## src/rtl/fetch_pkg.sv

```systemverilog
// Shared types and defaults for the instruction-fetch front end.
package fetch_pkg;

    localparam int unsigned DEF_ADDR_W   = 32;
    localparam logic [31:0] DEF_RESET_PC = 32'h0000_0000;
    localparam int unsigned INSTR_W      = 32;

    typedef struct packed {
        logic [DEF_ADDR_W-1:0] pc;
        logic [INSTR_W-1:0]    instr;
    } fetch_entry_t;

    typedef enum logic [1:0] {
        S_FETCH = 2'd0,
        S_DROP  = 2'd1,
        S_ERR   = 2'd2
    } fetch_state_t;

endpackage

```

## src/rtl/fetch_fifo.sv

```systemverilog
// Small synchronous FIFO of fetched {pc, instr} entries; flush beats push.
module fetch_fifo
    import fetch_pkg::*;
#(
    parameter int unsigned DEPTH = 2
) (
    input  logic                       clk,
    input  logic                       reset,
    input  logic                       push,
    input  fetch_entry_t               push_data,
    input  logic                       pop,
    input  logic                       flush,
    output logic [$clog2(DEPTH+1)-1:0] count,
    output fetch_entry_t               head
);

    localparam int unsigned PTR_W = (DEPTH > 1) ? $clog2(DEPTH) : 1;
    localparam int unsigned CNT_W = $clog2(DEPTH + 1);

    fetch_entry_t     mem [DEPTH];
    logic [PTR_W-1:0] rd_ptr;
    logic [PTR_W-1:0] wr_ptr;

    // Pointer and occupancy tracking.
    always_ff @(posedge clk) begin
        if (reset || flush) begin
            rd_ptr <= '0;
            wr_ptr <= '0;
            count  <= '0;
        end else begin
            if (push) wr_ptr <= wr_ptr + PTR_W'(1);
            if (pop)  rd_ptr <= rd_ptr + PTR_W'(1);
            count <= count + CNT_W'(push) - CNT_W'(pop);
        end
    end

    // Storage needs no reset; entries are only read once counted valid.
    always_ff @(posedge clk) begin
        if (push && !flush) mem[wr_ptr] <= push_data;
    end

    assign head = mem[rd_ptr];

endmodule

```

## src/rtl/fetch_addr_unit.sv

```systemverilog
// Instruction-fetch front end: PC register, imem req/ack handshake, output FIFO.
// Optional perf counters are built only when FETCH_PERF_CNT_EN is defined.
module fetch_addr_unit
    import fetch_pkg::*;
#(
    parameter int unsigned        ADDR_W     = DEF_ADDR_W,
    parameter logic [ADDR_W-1:0]  RESET_PC   = ADDR_W'(DEF_RESET_PC),
    parameter int unsigned        FIFO_DEPTH = 2
) (
    input  logic                clk,
    input  logic                reset,
    input  logic                redirect,
    input  logic [ADDR_W-1:0]   redirect_pc,
    output logic                imem_req,
    output logic [ADDR_W-3:0]   imem_addr,
    input  logic                imem_ack,
    input  logic [INSTR_W-1:0]  imem_rdata,
    output logic                instr_valid,
    output logic [INSTR_W-1:0]  instr,
    output logic [ADDR_W-1:0]   instr_pc,
    input  logic                instr_ready,
    output logic                misaligned,
    output logic [31:0]         perf_fetched,
    output logic [15:0]         perf_dropped
);

    localparam int unsigned CNT_W = $clog2(FIFO_DEPTH + 1);
    localparam int unsigned WA_W  = ADDR_W - 2;

    fetch_state_t      state_q, state_d;
    logic [ADDR_W-1:0] pc_q, pc_d;
    logic [WA_W-1:0]   drop_addr_q, drop_addr_d;
    logic              mis_q, mis_d;
    logic              push, pop, flush, drop_ev;
    logic              ack_v, aligned;
    logic [CNT_W-1:0]  fifo_count;
    fetch_entry_t      head;

    // Request is withheld while reset is asserted so a stray ack is never taken.
    assign imem_req = !reset && ((state_q == S_DROP) ||
                      ((state_q == S_FETCH) && (fifo_count < CNT_W'(FIFO_DEPTH))));
    assign imem_addr   = (state_q == S_DROP) ? drop_addr_q : pc_q[ADDR_W-1:2];
    assign ack_v       = imem_ack && imem_req;
    assign aligned     = (redirect_pc[1:0] == 2'b00);
    assign instr_valid = (fifo_count != '0);
    assign pop         = instr_valid && instr_ready;
    assign instr       = head.instr;
    assign instr_pc    = ADDR_W'(head.pc);
    assign misaligned  = mis_q;

    // Next-state, PC and FIFO control.
    always_comb begin
        state_d     = state_q;
        pc_d        = pc_q;
        drop_addr_d = drop_addr_q;
        mis_d       = mis_q;
        push        = 1'b0;
        flush       = 1'b0;
        drop_ev     = 1'b0;
        case (state_q)
            S_FETCH: begin
                if (redirect) begin
                    flush = 1'b1;
                    if (aligned) pc_d = redirect_pc;
                    else         mis_d = 1'b1;
                    if (imem_req && !imem_ack) begin
                        state_d     = S_DROP;
                        drop_addr_d = pc_q[ADDR_W-1:2];
                    end else begin
                        state_d = aligned ? S_FETCH : S_ERR;
                        drop_ev = ack_v;
                    end
                end else if (ack_v) begin
                    push = 1'b1;
                    pc_d = pc_q + ADDR_W'(4);
                end
            end
            S_DROP: begin
                if (redirect) begin
                    flush = 1'b1;
                    if (aligned) pc_d = redirect_pc;
                    else         mis_d = 1'b1;
                end
                if (ack_v) begin
                    drop_ev = 1'b1;
                    state_d = mis_d ? S_ERR : S_FETCH;
                end
            end
            S_ERR: begin
            end
            default: state_d = S_FETCH;
        endcase
    end

    always_ff @(posedge clk) begin
        if (reset) begin
            state_q     <= S_FETCH;
            pc_q        <= RESET_PC;
            drop_addr_q <= '0;
            mis_q       <= 1'b0;
        end else begin
            state_q     <= state_d;
            pc_q        <= pc_d;
            drop_addr_q <= drop_addr_d;
            mis_q       <= mis_d;
        end
    end

    fetch_fifo #(
        .DEPTH (FIFO_DEPTH)
    ) u_fifo (
        .clk       (clk),
        .reset     (reset),
        .push      (push),
        .push_data ('{pc: DEF_ADDR_W'(pc_q), instr: imem_rdata}),
        .pop       (pop),
        .flush     (flush),
        .count     (fifo_count),
        .head      (head)
    );

`ifdef FETCH_PERF_CNT_EN
    logic [31:0] fetched_q;
    logic [15:0] dropped_q;

    // Saturating event counters.
    always_ff @(posedge clk) begin
        if (reset) begin
            fetched_q <= '0;
            dropped_q <= '0;
        end else begin
            if (push && (fetched_q != '1))    fetched_q <= fetched_q + 32'd1;
            if (drop_ev && (dropped_q != '1)) dropped_q <= dropped_q + 16'd1;
        end
    end

    assign perf_fetched = fetched_q;
    assign perf_dropped = dropped_q;
`else
    logic unused_perf;
    assign unused_perf  = drop_ev;
    assign perf_fetched = '0;
    assign perf_dropped = '0;
`endif

endmodule
```

## config.mk

```make
export PLATFORM = ihp-sg13g2
export DESIGN_NAME = fetch_addr_unit
export DESIGN_NICKNAME = d
export VERILOG_FILES = /design/src/rtl/fetch_pkg.sv /design/src/rtl/fetch_fifo.sv /design/src/rtl/fetch_addr_unit.sv
export SDC_FILE = /design/constraint.sdc
export NUM_CORES = 1
export LEC_CHECK = 0
export ABC_CLOCK_PERIOD_IN_PS = 3900
export BUFFER_PORTS_ARGS = -buffer_cell sg13g2_buf_4
export CELL_PAD_IN_SITES_DETAIL_PLACEMENT = 0
export CELL_PAD_IN_SITES_GLOBAL_PLACEMENT = 1
export CORE_ASPECT_RATIO = 2
export CORE_MARGIN = 20
export CORE_UTILIZATION = 50
export DETAILED_ROUTE_END_ITERATION = 12
export GPL_ROUTABILITY_DRIVEN = 0
export PLACE_DENSITY_LB_ADDON = 0.1
export SYNTH_ARGS = -nofsm -noshare
export SYNTH_HDL_FRONTEND = slang
export SYNTH_HIERARCHICAL = 1
export SYNTH_SLANG_ARGS = --single-unit
```

## constraint.sdc

```tcl
create_clock -name clk -period 3.9 [get_ports clk]
set_clock_uncertainty 0.2 [all_clocks]
set_input_delay 0.975 -clock clk [delete_from_list [all_inputs] [get_ports clk]]
set_output_delay 0.975 -clock clk [all_outputs]
set_load 0.05 [all_outputs]
```

==> results of run 1 <==
[registers in the layout, indices dropped and copies added, names as in the netlist, named ones only]
name,count
drop_addr_q,30
misaligned,1
pc_q,32
state_q,2
u_fifo/count,2
u_fifo/mem,128
u_fifo/rd_ptr,1
u_fifo/wr_ptr,1
[logic make-up after synthesis]
logic type                share of synthesized area, %
AOI/OAI and AO/OA                                 6.09
xor gates and xnor gates                         0.391
buffers and inverters                             8.70
DFF                                               52.2
muxes                                             21.8
other                                            0.117
and+or+nand+nor                                   10.7
[area by class of cell]
| class | count | area (sq um) |
|---|---|---|
| fillers | 1822 | 13000 |
| flip-flops and latches | 198 | 9700 |
| multi-input cells | 567 | 7240 |
| repair buffers | 253 | 3050 |
| tie cells | 246 | 1790 |
| clock buffers | 49 | 1500 |
| inverters | 19 | 105 |
| clock inverters | 6 | 32.7 |
[metal layers]
| layer | track usage, % | routed length, microns | vias up |
|---|---|---|---|
| Metal4 | 0.138 | 1150 | 2 |
| Metal1 | - | - | 3894 |
| Metal5 | 0 | 10 | - |
| Metal2 | 23.3 | 19300 | 3338 |
| Metal3 | 14.4 | 17000 | 165 |
[how the worst max path moves through the flow]
stage,slack [ps],startpoint,to
after floorplan,960,reset,imem_req
after global placement,890,reset,u_fifo/mem[0][45]
after detailed placement,830,reset,u_fifo/mem[0][52]
after CTS,1050,flip-flop,instr_pc[25]
after global routing,930,flip-flop,instr_pc[25]
final,1120,flip-flop,instr_pc[25]
[power by group through the flow]
stage	Combinational [uW]	Clock, uW	Sequential (uW)
3_3_place_gp	898	0	3100
4_1_cts	905	1870	3070
2_1_floorplan	628	0	3070
6_report	899	1850	3070
5_1_grt	956	1960	3090
3_5_place_dp	900	0	3100
[critical path, cell delays in order (launching register included)]
cell and delay (ps):
dfrbpq_1 220, buf_1 200, buf_2 200, buf_1 260
mux2_1 230, buf_4 120
[placed cells by master, fill, tap and decap left out, types with 27 or more instances in the layout]
master,instances
dfrbpq_1,198
buf_4,166
mux2_1,219
nor3_1,28
nor2_1,27
buf_1,80
o21ai_1,34
tiehi,198
buf_8,33
nand2_1,76
tielo,48
a21oi_1,66
[per-stage QoR]
step	cell area [sq um]	worst slack (ps)
after global routing	23400	930
final	23400	1120
after global placement	21900	892
after CTS	23400	1050
after floorplan	20300	962
after detailed placement	21900	832
==> flow_summary.yaml, run 1 <==
run_status:
  status: "finished, violations left"
  violations: "max-fanout violations"
timing:
  setup_tns_ps: 0
  drv_fanout: 1
  hold_ws_ps: 90.8
  rsz0062_at_grt: "no"
  drv_slew: 0
  fin_crit_ps: 2780
  setup_viol: 0
  finalHoldViolations: 0
  slew_headroom_pct: 75.8
  worst_pin_slew_ps: 606
  max_freq_mhz: 359
  fin_crit_sh_pct: 71.3
finish:
  final_layout_size_suffix_gt1_share_pct: 17.3
  fin_cells: 1338
  area_growth_pct: 26.1
  final_nets: 1403
  fin_util_pct: 64.2
  antenna_cells: 0
power:
  leakage_uw: 0.968
  finalPower_uw: 5820
  peakVddDrop_mv: 4.16
  power_frac_clock_pct: 31.8
  intPower_uw: 4600
  combPwrFrac_pct: 15.4
  p_per_area_nw_per_um2: 249
  swShare_pct: 21.0
  seq_power_share_pct: 52.8
  net-switching-power_uw: 1230
die:
  dieArea_sq_um: 55100
  rows: 71
  io_pins: 214
  core_sq_um: 36500
  initial_core_util_pct: 51.0
  tap_cells: 0
  die_h_microns: 313
  die_x_microns: 176
worst_setup_path:
  cp-end-kind: "output port"
  critPathKind: "reg -> out"
  crit_required_ps: 2720
  worstPathArrival_ps: 1610
  ff2ff_path_depth: 6
  start_kind: "flip-flop"
  r2r-end: "pc_q[30]"
  cp_max_fo: 8
  reg2reg_slack_ps: 1580
  timing.rr.start: "pc_q[4]"
cts:
  cts_hold_buf: 0
  cts.htree.levels: 5
  cts_setup_buffers: 0
  cts_inserted_buffers: 49
  cts_tree: "built"
  cts_num_sinks: 198
  cts_resized: 0
  clockBufferDepth: 3
  clock_latency_ps: 380
  clk_pin_slew_ps: 30
  cts-root-buf: "buf_8"
synth:
  ys.flop_type: "dfrbpq_1"
  synth_area_sq_um: 18600
  synthTopCellsByArea: "dfrbpq_1 52%, mux2_1 21%, buf_1 3.3%, a21oi_1 3.2%, nand2_1 3.0%"
  ys_warn_count: 4
  synth_top_area_share_pct: 52.2
  synth_most_common_cell: "mux2_1"
  netlist_instances: 910
  syn_area_per_cell_sq_um: 20.4
  ys_seq_area_share_pct: 52.2
  synth-seq-cells: 198
  synth.top_cells.by_count: "219 x mux2_1, 198 x dfrbpq_1, 85 x buf_1"
  synth.distinct_cells: 34
  synth.largest_area_cell: "dfrbpq_1"
job:
  max-cap-violations: 0
drt:
  vias: 7399
  firstDrtPassIters: 5
  wirelength_microns: 37500
  post-route-drc-count: 0
  vias_per_cell: 5.53
  routedWlPerCell_microns: 28.0
  ant_nets: 0
  drtIter0Drc: 320
placement:
  dp_hpwl_microns: 29800
  port_buffers: 165
  dpl.cell_count: 1283
global_routing:
  grt_pass1_wl_microns: 56400
  grt_antenna_before_repair: 0
  grt_overflow: 0
  track_usage_pct: 9.22
  grt_max_degree: 17
  grt_pass1_vias: 7730
hold_path:
  hp-class: "reg -> reg"
  hold_path_depth: 1
  hp-start: "pc_q[1]"
  hold_end: "pc_q[1]"
Note: power is estimated with default switching activity, not from simulation.
==> run 2: changes to the inputs <==
--- a/config.mk
+++ b/config.mk
@@ -5,13 +5,13 @@
 export SDC_FILE = /design/constraint.sdc
 export NUM_CORES = 1
 export LEC_CHECK = 0
-export ABC_CLOCK_PERIOD_IN_PS = 3900
+export ABC_CLOCK_PERIOD_IN_PS = 2700
 export BUFFER_PORTS_ARGS = -buffer_cell sg13g2_buf_4
 export CELL_PAD_IN_SITES_DETAIL_PLACEMENT = 0
 export CELL_PAD_IN_SITES_GLOBAL_PLACEMENT = 1
 export CORE_ASPECT_RATIO = 2
 export CORE_MARGIN = 20
-export CORE_UTILIZATION = 50
+export CORE_UTILIZATION = 46
 export DETAILED_ROUTE_END_ITERATION = 12
 export GPL_ROUTABILITY_DRIVEN = 0
 export PLACE_DENSITY_LB_ADDON = 0.1
==> constraint.sdc (replaced) <==
create_clock -name clk -period 2.7 [get_ports clk]
set_clock_uncertainty 0.2 [all_clocks]
set_input_delay 0.675 -clock clk [delete_from_list [all_inputs] [get_ports clk]]
set_output_delay 0.675 -clock clk [all_outputs]
set_load 0.05 [all_outputs]
==> run 2 against run 1 <==
Against the previous run:
- worst hold slack worse by 4.2 ps
- routed wire length up 1.8%
- core utilization down 3.0 points
- combinational power up 46%
- the flow still finishes with violations (max-fanout violations)
- setup slack worse by 790 ps
- first-iteration DRC count up 9.1%
- global-route usage down 0.47 points
- sequential share of layout area down 1.5 points
- die area up 7.1%
- largest cell class unchanged
- non-clock buffer count up 13
==> flow_summary.yaml, run 2 (synthesized netlist as in run 1, its figures left out) <==
timing:
  rsz0062_at_grt: "no"
  setup_tns_ps: 0
  max_freq_mhz: 422
  drv_slew: 0
  finalHoldViolations: 0
  worst_pin_slew_ps: 401
  fin_crit_ps: 2370
  setup_viol: 0
  slew_headroom_pct: 84.0
  fin_crit_sh_pct: 87.9
  drv_fanout: 1
finish:
  area_growth_pct: 30.7
  fillCellCount: 2032
  final_nets: 1416
  reg_top3: "u_fifo/mem: 128 flops, pc_q: 32 flops, drop_addr_q: 30 flops"
  largest_reg_flops: 128
  final_layout_size_suffix_gt1_share_pct: 17.5
  final_common_cell: "mux2_1"
  antenna_cells: 0
  final_cell_mix: "219 x mux2_1, 198 x dfrbpq_1, 198 x tiehi"
  fin_util_pct: 61.3
  largest-register: "u_fifo/mem"
power:
  p_per_area_nw_per_um2: 388
  power_frac_clock_pct: 39.0
  intPower_uw: 7520
  combPwrFrac_pct: 13.9
  leakage_uw: 1.13
  peakVddDrop_mv: 9.14
  seq_power_share_pct: 47.1
  net-switching-power_uw: 1910
  swShare_pct: 20.2
worst_setup_path:
  crit_required_ps: 1820
  ff2ff_path_depth: 8
  start_kind: "flip-flop"
  critPathKind: "reg -> out"
  cp_max_fo: 8
  reg2reg_slack_ps: 680
  worstPathArrival_ps: 1500
  cp-end-kind: "output port"
cts:
  cts_setup_buffers: 0
  clockBufferDepth: 3
  cts_inserted_buffers: 49
  cts.htree.levels: 5
  cts_num_sinks: 198
  clock_latency_ps: 300
  cts_resized: 0
  cts-root-buf: "buf_16"
  cts_hold_buf: 0
  clk_pin_slew_ps: 20
  cts_tree: "built"
die:
  die_h_microns: 324
  die_x_microns: 182
  rows: 74
  io_pins: 214
  dieArea_sq_um: 59000
  core_sq_um: 39600
  tap_cells: 0
  initial_core_util_pct: 46.9
drt:
  vias_per_cell: 5.49
  drtIter0Drc: 349
  wl_metal3_microns: 17100
  ant_nets: 0
  wl_metal2_microns: 20100
  vias: 7413
  firstDrtPassIters: 5
  highest_layer: "Metal4"
  wirelength_microns: 38200
  post-route-drc-count: 0
  wl_metal4_microns: 1010
  routedWlPerCell_microns: 28.2
placement:
  port_buffers: 165
  dp_hpwl_microns: 30500
global_routing:
  grt_pass1_vias: 7851
  grt_overflow: 0
  grt_max_degree: 17
  track_usage_pct: 8.75
  grt_antenna_before_repair: 0
  grt_pass1_wl_microns: 58000
run_status:
  violations: "max-fanout violations"
  status: "finished, violations left"
job:
  max-cap-violations: 0
hold_path:
  hp-class: "reg -> reg"
  hold_path_depth: 1
==> run 2: cell type report <==
class                      count  area, sq um  area share, %
inverter                      19          105          0.434
sequential                   198         9700           40.0
tie                          246         1790           7.35
timing repair buffer         266         3190           13.1
clock buffer                  49         2220           9.16
clock inverter                 6         32.7          0.135
multi-input combinational    567         7240           29.8
==> run 2: worst paths after layout <==
path                   start          endpoint
max               state_q[1]     imem_addr[20]
min                  pc_q[0]           pc_q[0]
max reg2reg  u_fifo/count[1]  u_fifo/mem[0][7]
min reg2reg          pc_q[0]           pc_q[0]
==> run 2: critical path, stage by stage (launching register included) <==
cell and delay (ps):
dfrbpq_1 250, nand2b_1 130, buf_1 200, buf_1 270
mux2_1 230, buf_4 120
==> run 2: power by group through the flow <==
stage / combinational (uW) / sequential, uW / clock (uW)
global route: 1400 / 4470 / 3840
floorplan: 908 / 4440 / 0
finish: 1310 / 4450 / 3680
global placement: 1300 / 4470 / 0
CTS: 1320 / 4450 / 3710
detailed placement: 1310 / 4480 / 0
==> run 2: metal layers <==
layer	up-vias	global-route usage, %
Metal1	3936	-
Metal2	3338	22.2
Metal3	139	13.6
Metal4	0	0.0448
Metal5	-	0
==> run 2: per-stage QoR <==
stage          power (uW)  setup WS, ps  hold slack (ps)  std cells  instance area [sq um]
6_report             9430           328             86.7       1351                  24300
5_1_grt              9710           136              108       1351                  24300
4_1_cts              9470           261             94.5       1351                  24300
3_5_place_dp         5790           159             88.5       1296                  22000
3_3_place_gp         5780           235             83.9       1296                  22000
2_1_floorplan        5340           362             64.7       1153                  20300
==> run 3: changes to the inputs <==
--- a/config.mk
+++ b/config.mk
@@ -5,7 +5,7 @@
 export SDC_FILE = /design/constraint.sdc
 export NUM_CORES = 1
 export LEC_CHECK = 0
-export ABC_CLOCK_PERIOD_IN_PS = 2700
+export ABC_CLOCK_PERIOD_IN_PS = 2500
 export BUFFER_PORTS_ARGS = -buffer_cell sg13g2_buf_4
 export CELL_PAD_IN_SITES_DETAIL_PLACEMENT = 0
 export CELL_PAD_IN_SITES_GLOBAL_PLACEMENT = 1
==> constraint.sdc (replaced) <==
create_clock -name clk -period 2.5 [get_ports clk]
set_clock_uncertainty 0.2 [all_clocks]
set_input_delay 0.625 -clock clk [delete_from_list [all_inputs] [get_ports clk]]
set_output_delay 0.625 -clock clk [all_outputs]
set_load 0.05 [all_outputs]
==> run 3 against run 2 <==
Against the previous run:
- the run still ends with max-fanout violations unresolved
- routed wire length up 1.6%
- die area unchanged
- register-to-register slack worse by 180 ps
- first-iteration DRC count up 11%
- sequential power up 7.9%
- cell area up 0.12%
- non-clock buffer count up 5
- count of clock-buffer cells in the layout unchanged
- worst hold slack worse by 4.4 ps
- via count up 0.76%
- combinational power up 8%
- critical path depth unchanged
- critical path type unchanged
- largest power group unchanged
- highest routed layer is now Metal5
==> flow_summary.yaml, run 3 (synthesized netlist as in run 1, its figures left out) <==
power:
  seq_power_share_pct: 47.1
  peakVddDrop_mv: 3.75
  p_per_area_nw_per_um2: 419
  power_frac_clock_pct: 39.0
  leakage_uw: 1.13
  swShare_pct: 20.3
  net-switching-power_uw: 2060
  combPwrFrac_pct: 13.9
  intPower_uw: 8120
die:
  io_pins: 214
  tap_cells: 0
  die_h_microns: 324
  die_x_microns: 182
  dieArea_sq_um: 59000
  core_sq_um: 39600
  initial_core_util_pct: 46.9
  rows: 74
worst_setup_path:
  critPathKind: "reg -> out"
  cp-end-kind: "output port"
  crit_required_ps: 1670
  cp_max_fo: 8
  worstPathArrival_ps: 1470
  start_kind: "flip-flop"
  reg2reg_slack_ps: 500
drt:
  drtIter0Drc: 389
  wl_metal2_microns: 20600
  wirelength_microns: 38800
  wl_metal3_microns: 17100
  post-route-drc-count: 0
  wl_metal4_microns: 1070
  routedWlPerCell_microns: 28.6
  ant_nets: 0
  firstDrtPassIters: 4
  vias_per_cell: 5.51
  vias: 7469
global_routing:
  grt_max_degree: 17
  grt_pass1_wl_microns: 59100
  grt_pass1_vias: 8012
  grt_overflow: 0
  grt_antenna_before_repair: 0
  track_usage_pct: 8.90
finish:
  antenna_cells: 0
  largest_reg_flops: 128
  fin_cells: 1356
  largest-register: "u_fifo/mem"
  final_nets: 1421
  area_growth_pct: 30.8
  final_cell_mix: "219 x mux2_1, 198 x dfrbpq_1, 198 x tiehi"
  final_common_cell: "mux2_1"
  reg_top3: "u_fifo/mem: 128 flops, pc_q: 32 flops, drop_addr_q: 30 flops"
  final_layout_size_suffix_gt1_share_pct: 17.6
cts:
  cts.htree.levels: 5
  cts_num_sinks: 198
  clockBufferDepth: 3
  cts-root-buf: "buf_16"
  cts_tree: "built"
  clock_latency_ps: 300
  cts_setup_buffers: 0
  cts_resized: 0
  cts_inserted_buffers: 49
  clk_pin_slew_ps: 20
  cts_hold_buf: 0
timing:
  rsz0062_at_grt: "no"
  finalHoldViolations: 0
  max_freq_mhz: 435
  setup_viol: 0
  slew_headroom_pct: 82.6
  setup_tns_ps: 0
  fin_crit_sh_pct: 92.0
  drv_fanout: 1
  drv_slew: 0
  worst_pin_slew_ps: 435
  fin_crit_ps: 2300
job:
  max-cap-violations: 0
placement:
  port_buffers: 165
  dp_hpwl_microns: 30900
  dpl.cell_count: 1301
hold_path:
  hp-class: "reg -> reg"
run_status:
  violations: "max-fanout violations"
  status: "finished, violations left"
## run 3: power groups by stage
| stage | registers [uW] | clock network [uW] | logic [uW] |
|---|---|---|---|
| 6_report | 4800 | 3980 | 1410 |
| 5_1_grt | 4830 | 4160 | 1510 |
| 4_1_cts | 4800 | 4020 | 1420 |
| 3_5_place_dp | 4840 | 0 | 1410 |
| 3_3_place_gp | 4830 | 0 | 1410 |
| 2_1_floorplan | 4790 | 0 | 980 |
## run 3: path summary, 6_finish.rpt
path / startpoint / endpoint / cells past startpoint
hold / removal: pc_q[0] / pc_q[0] / 1
setup / recovery: state_q[1] / imem_addr[20] / 5
hold reg to reg: pc_q[0] / pc_q[0] / 1
setup reg to reg: pc_q[5] / pc_q[30] / 7
## run 3: layer usage
metal | up-vias | GRT usage, % | part of all wire (%)
Metal5 | - | 0 | 0.015
Metal4 | 2 | 0.194 | 2.8
Metal3 | 143 | 13.8 | 44
Metal2 | 3378 | 22.5 | 53
Metal1 | 3946 | - | -
## run 3: worst max-delay path, stage by stage, from the launching register on
cell	delay, ps
dfrbpq_1	240
nand2b_1	160
buf_2	190
buf_1	250
mux2_1	230
buf_4	110
## run 3: final cells by class
type	count	area (sq um)
Clock inverter	6	32.7
Tie cell	246	1790
Timing Repair Buffer	271	3220
Fill cell	2039	15300
Sequential cell	198	9700
Inverter	19	105
Multi-Input combinational cell	567	7240
Clock buffer	49	2220
## run 3: metrics by stage
step	power [uW]	worst slack, ps	utilization [%]	hold slack (ps)	cell area [sq um]
after floorplan	5770	262	-	64.7	20300
after global placement	6240	174	55.7	79.6	22000
after detailed placement	6250	145	55.7	84.6	22000
after CTS	10200	144	61.4	90.7	24300
after global routing	10500	69.1	61.4	108	24300
final	10200	201	61.4	82.2	24300
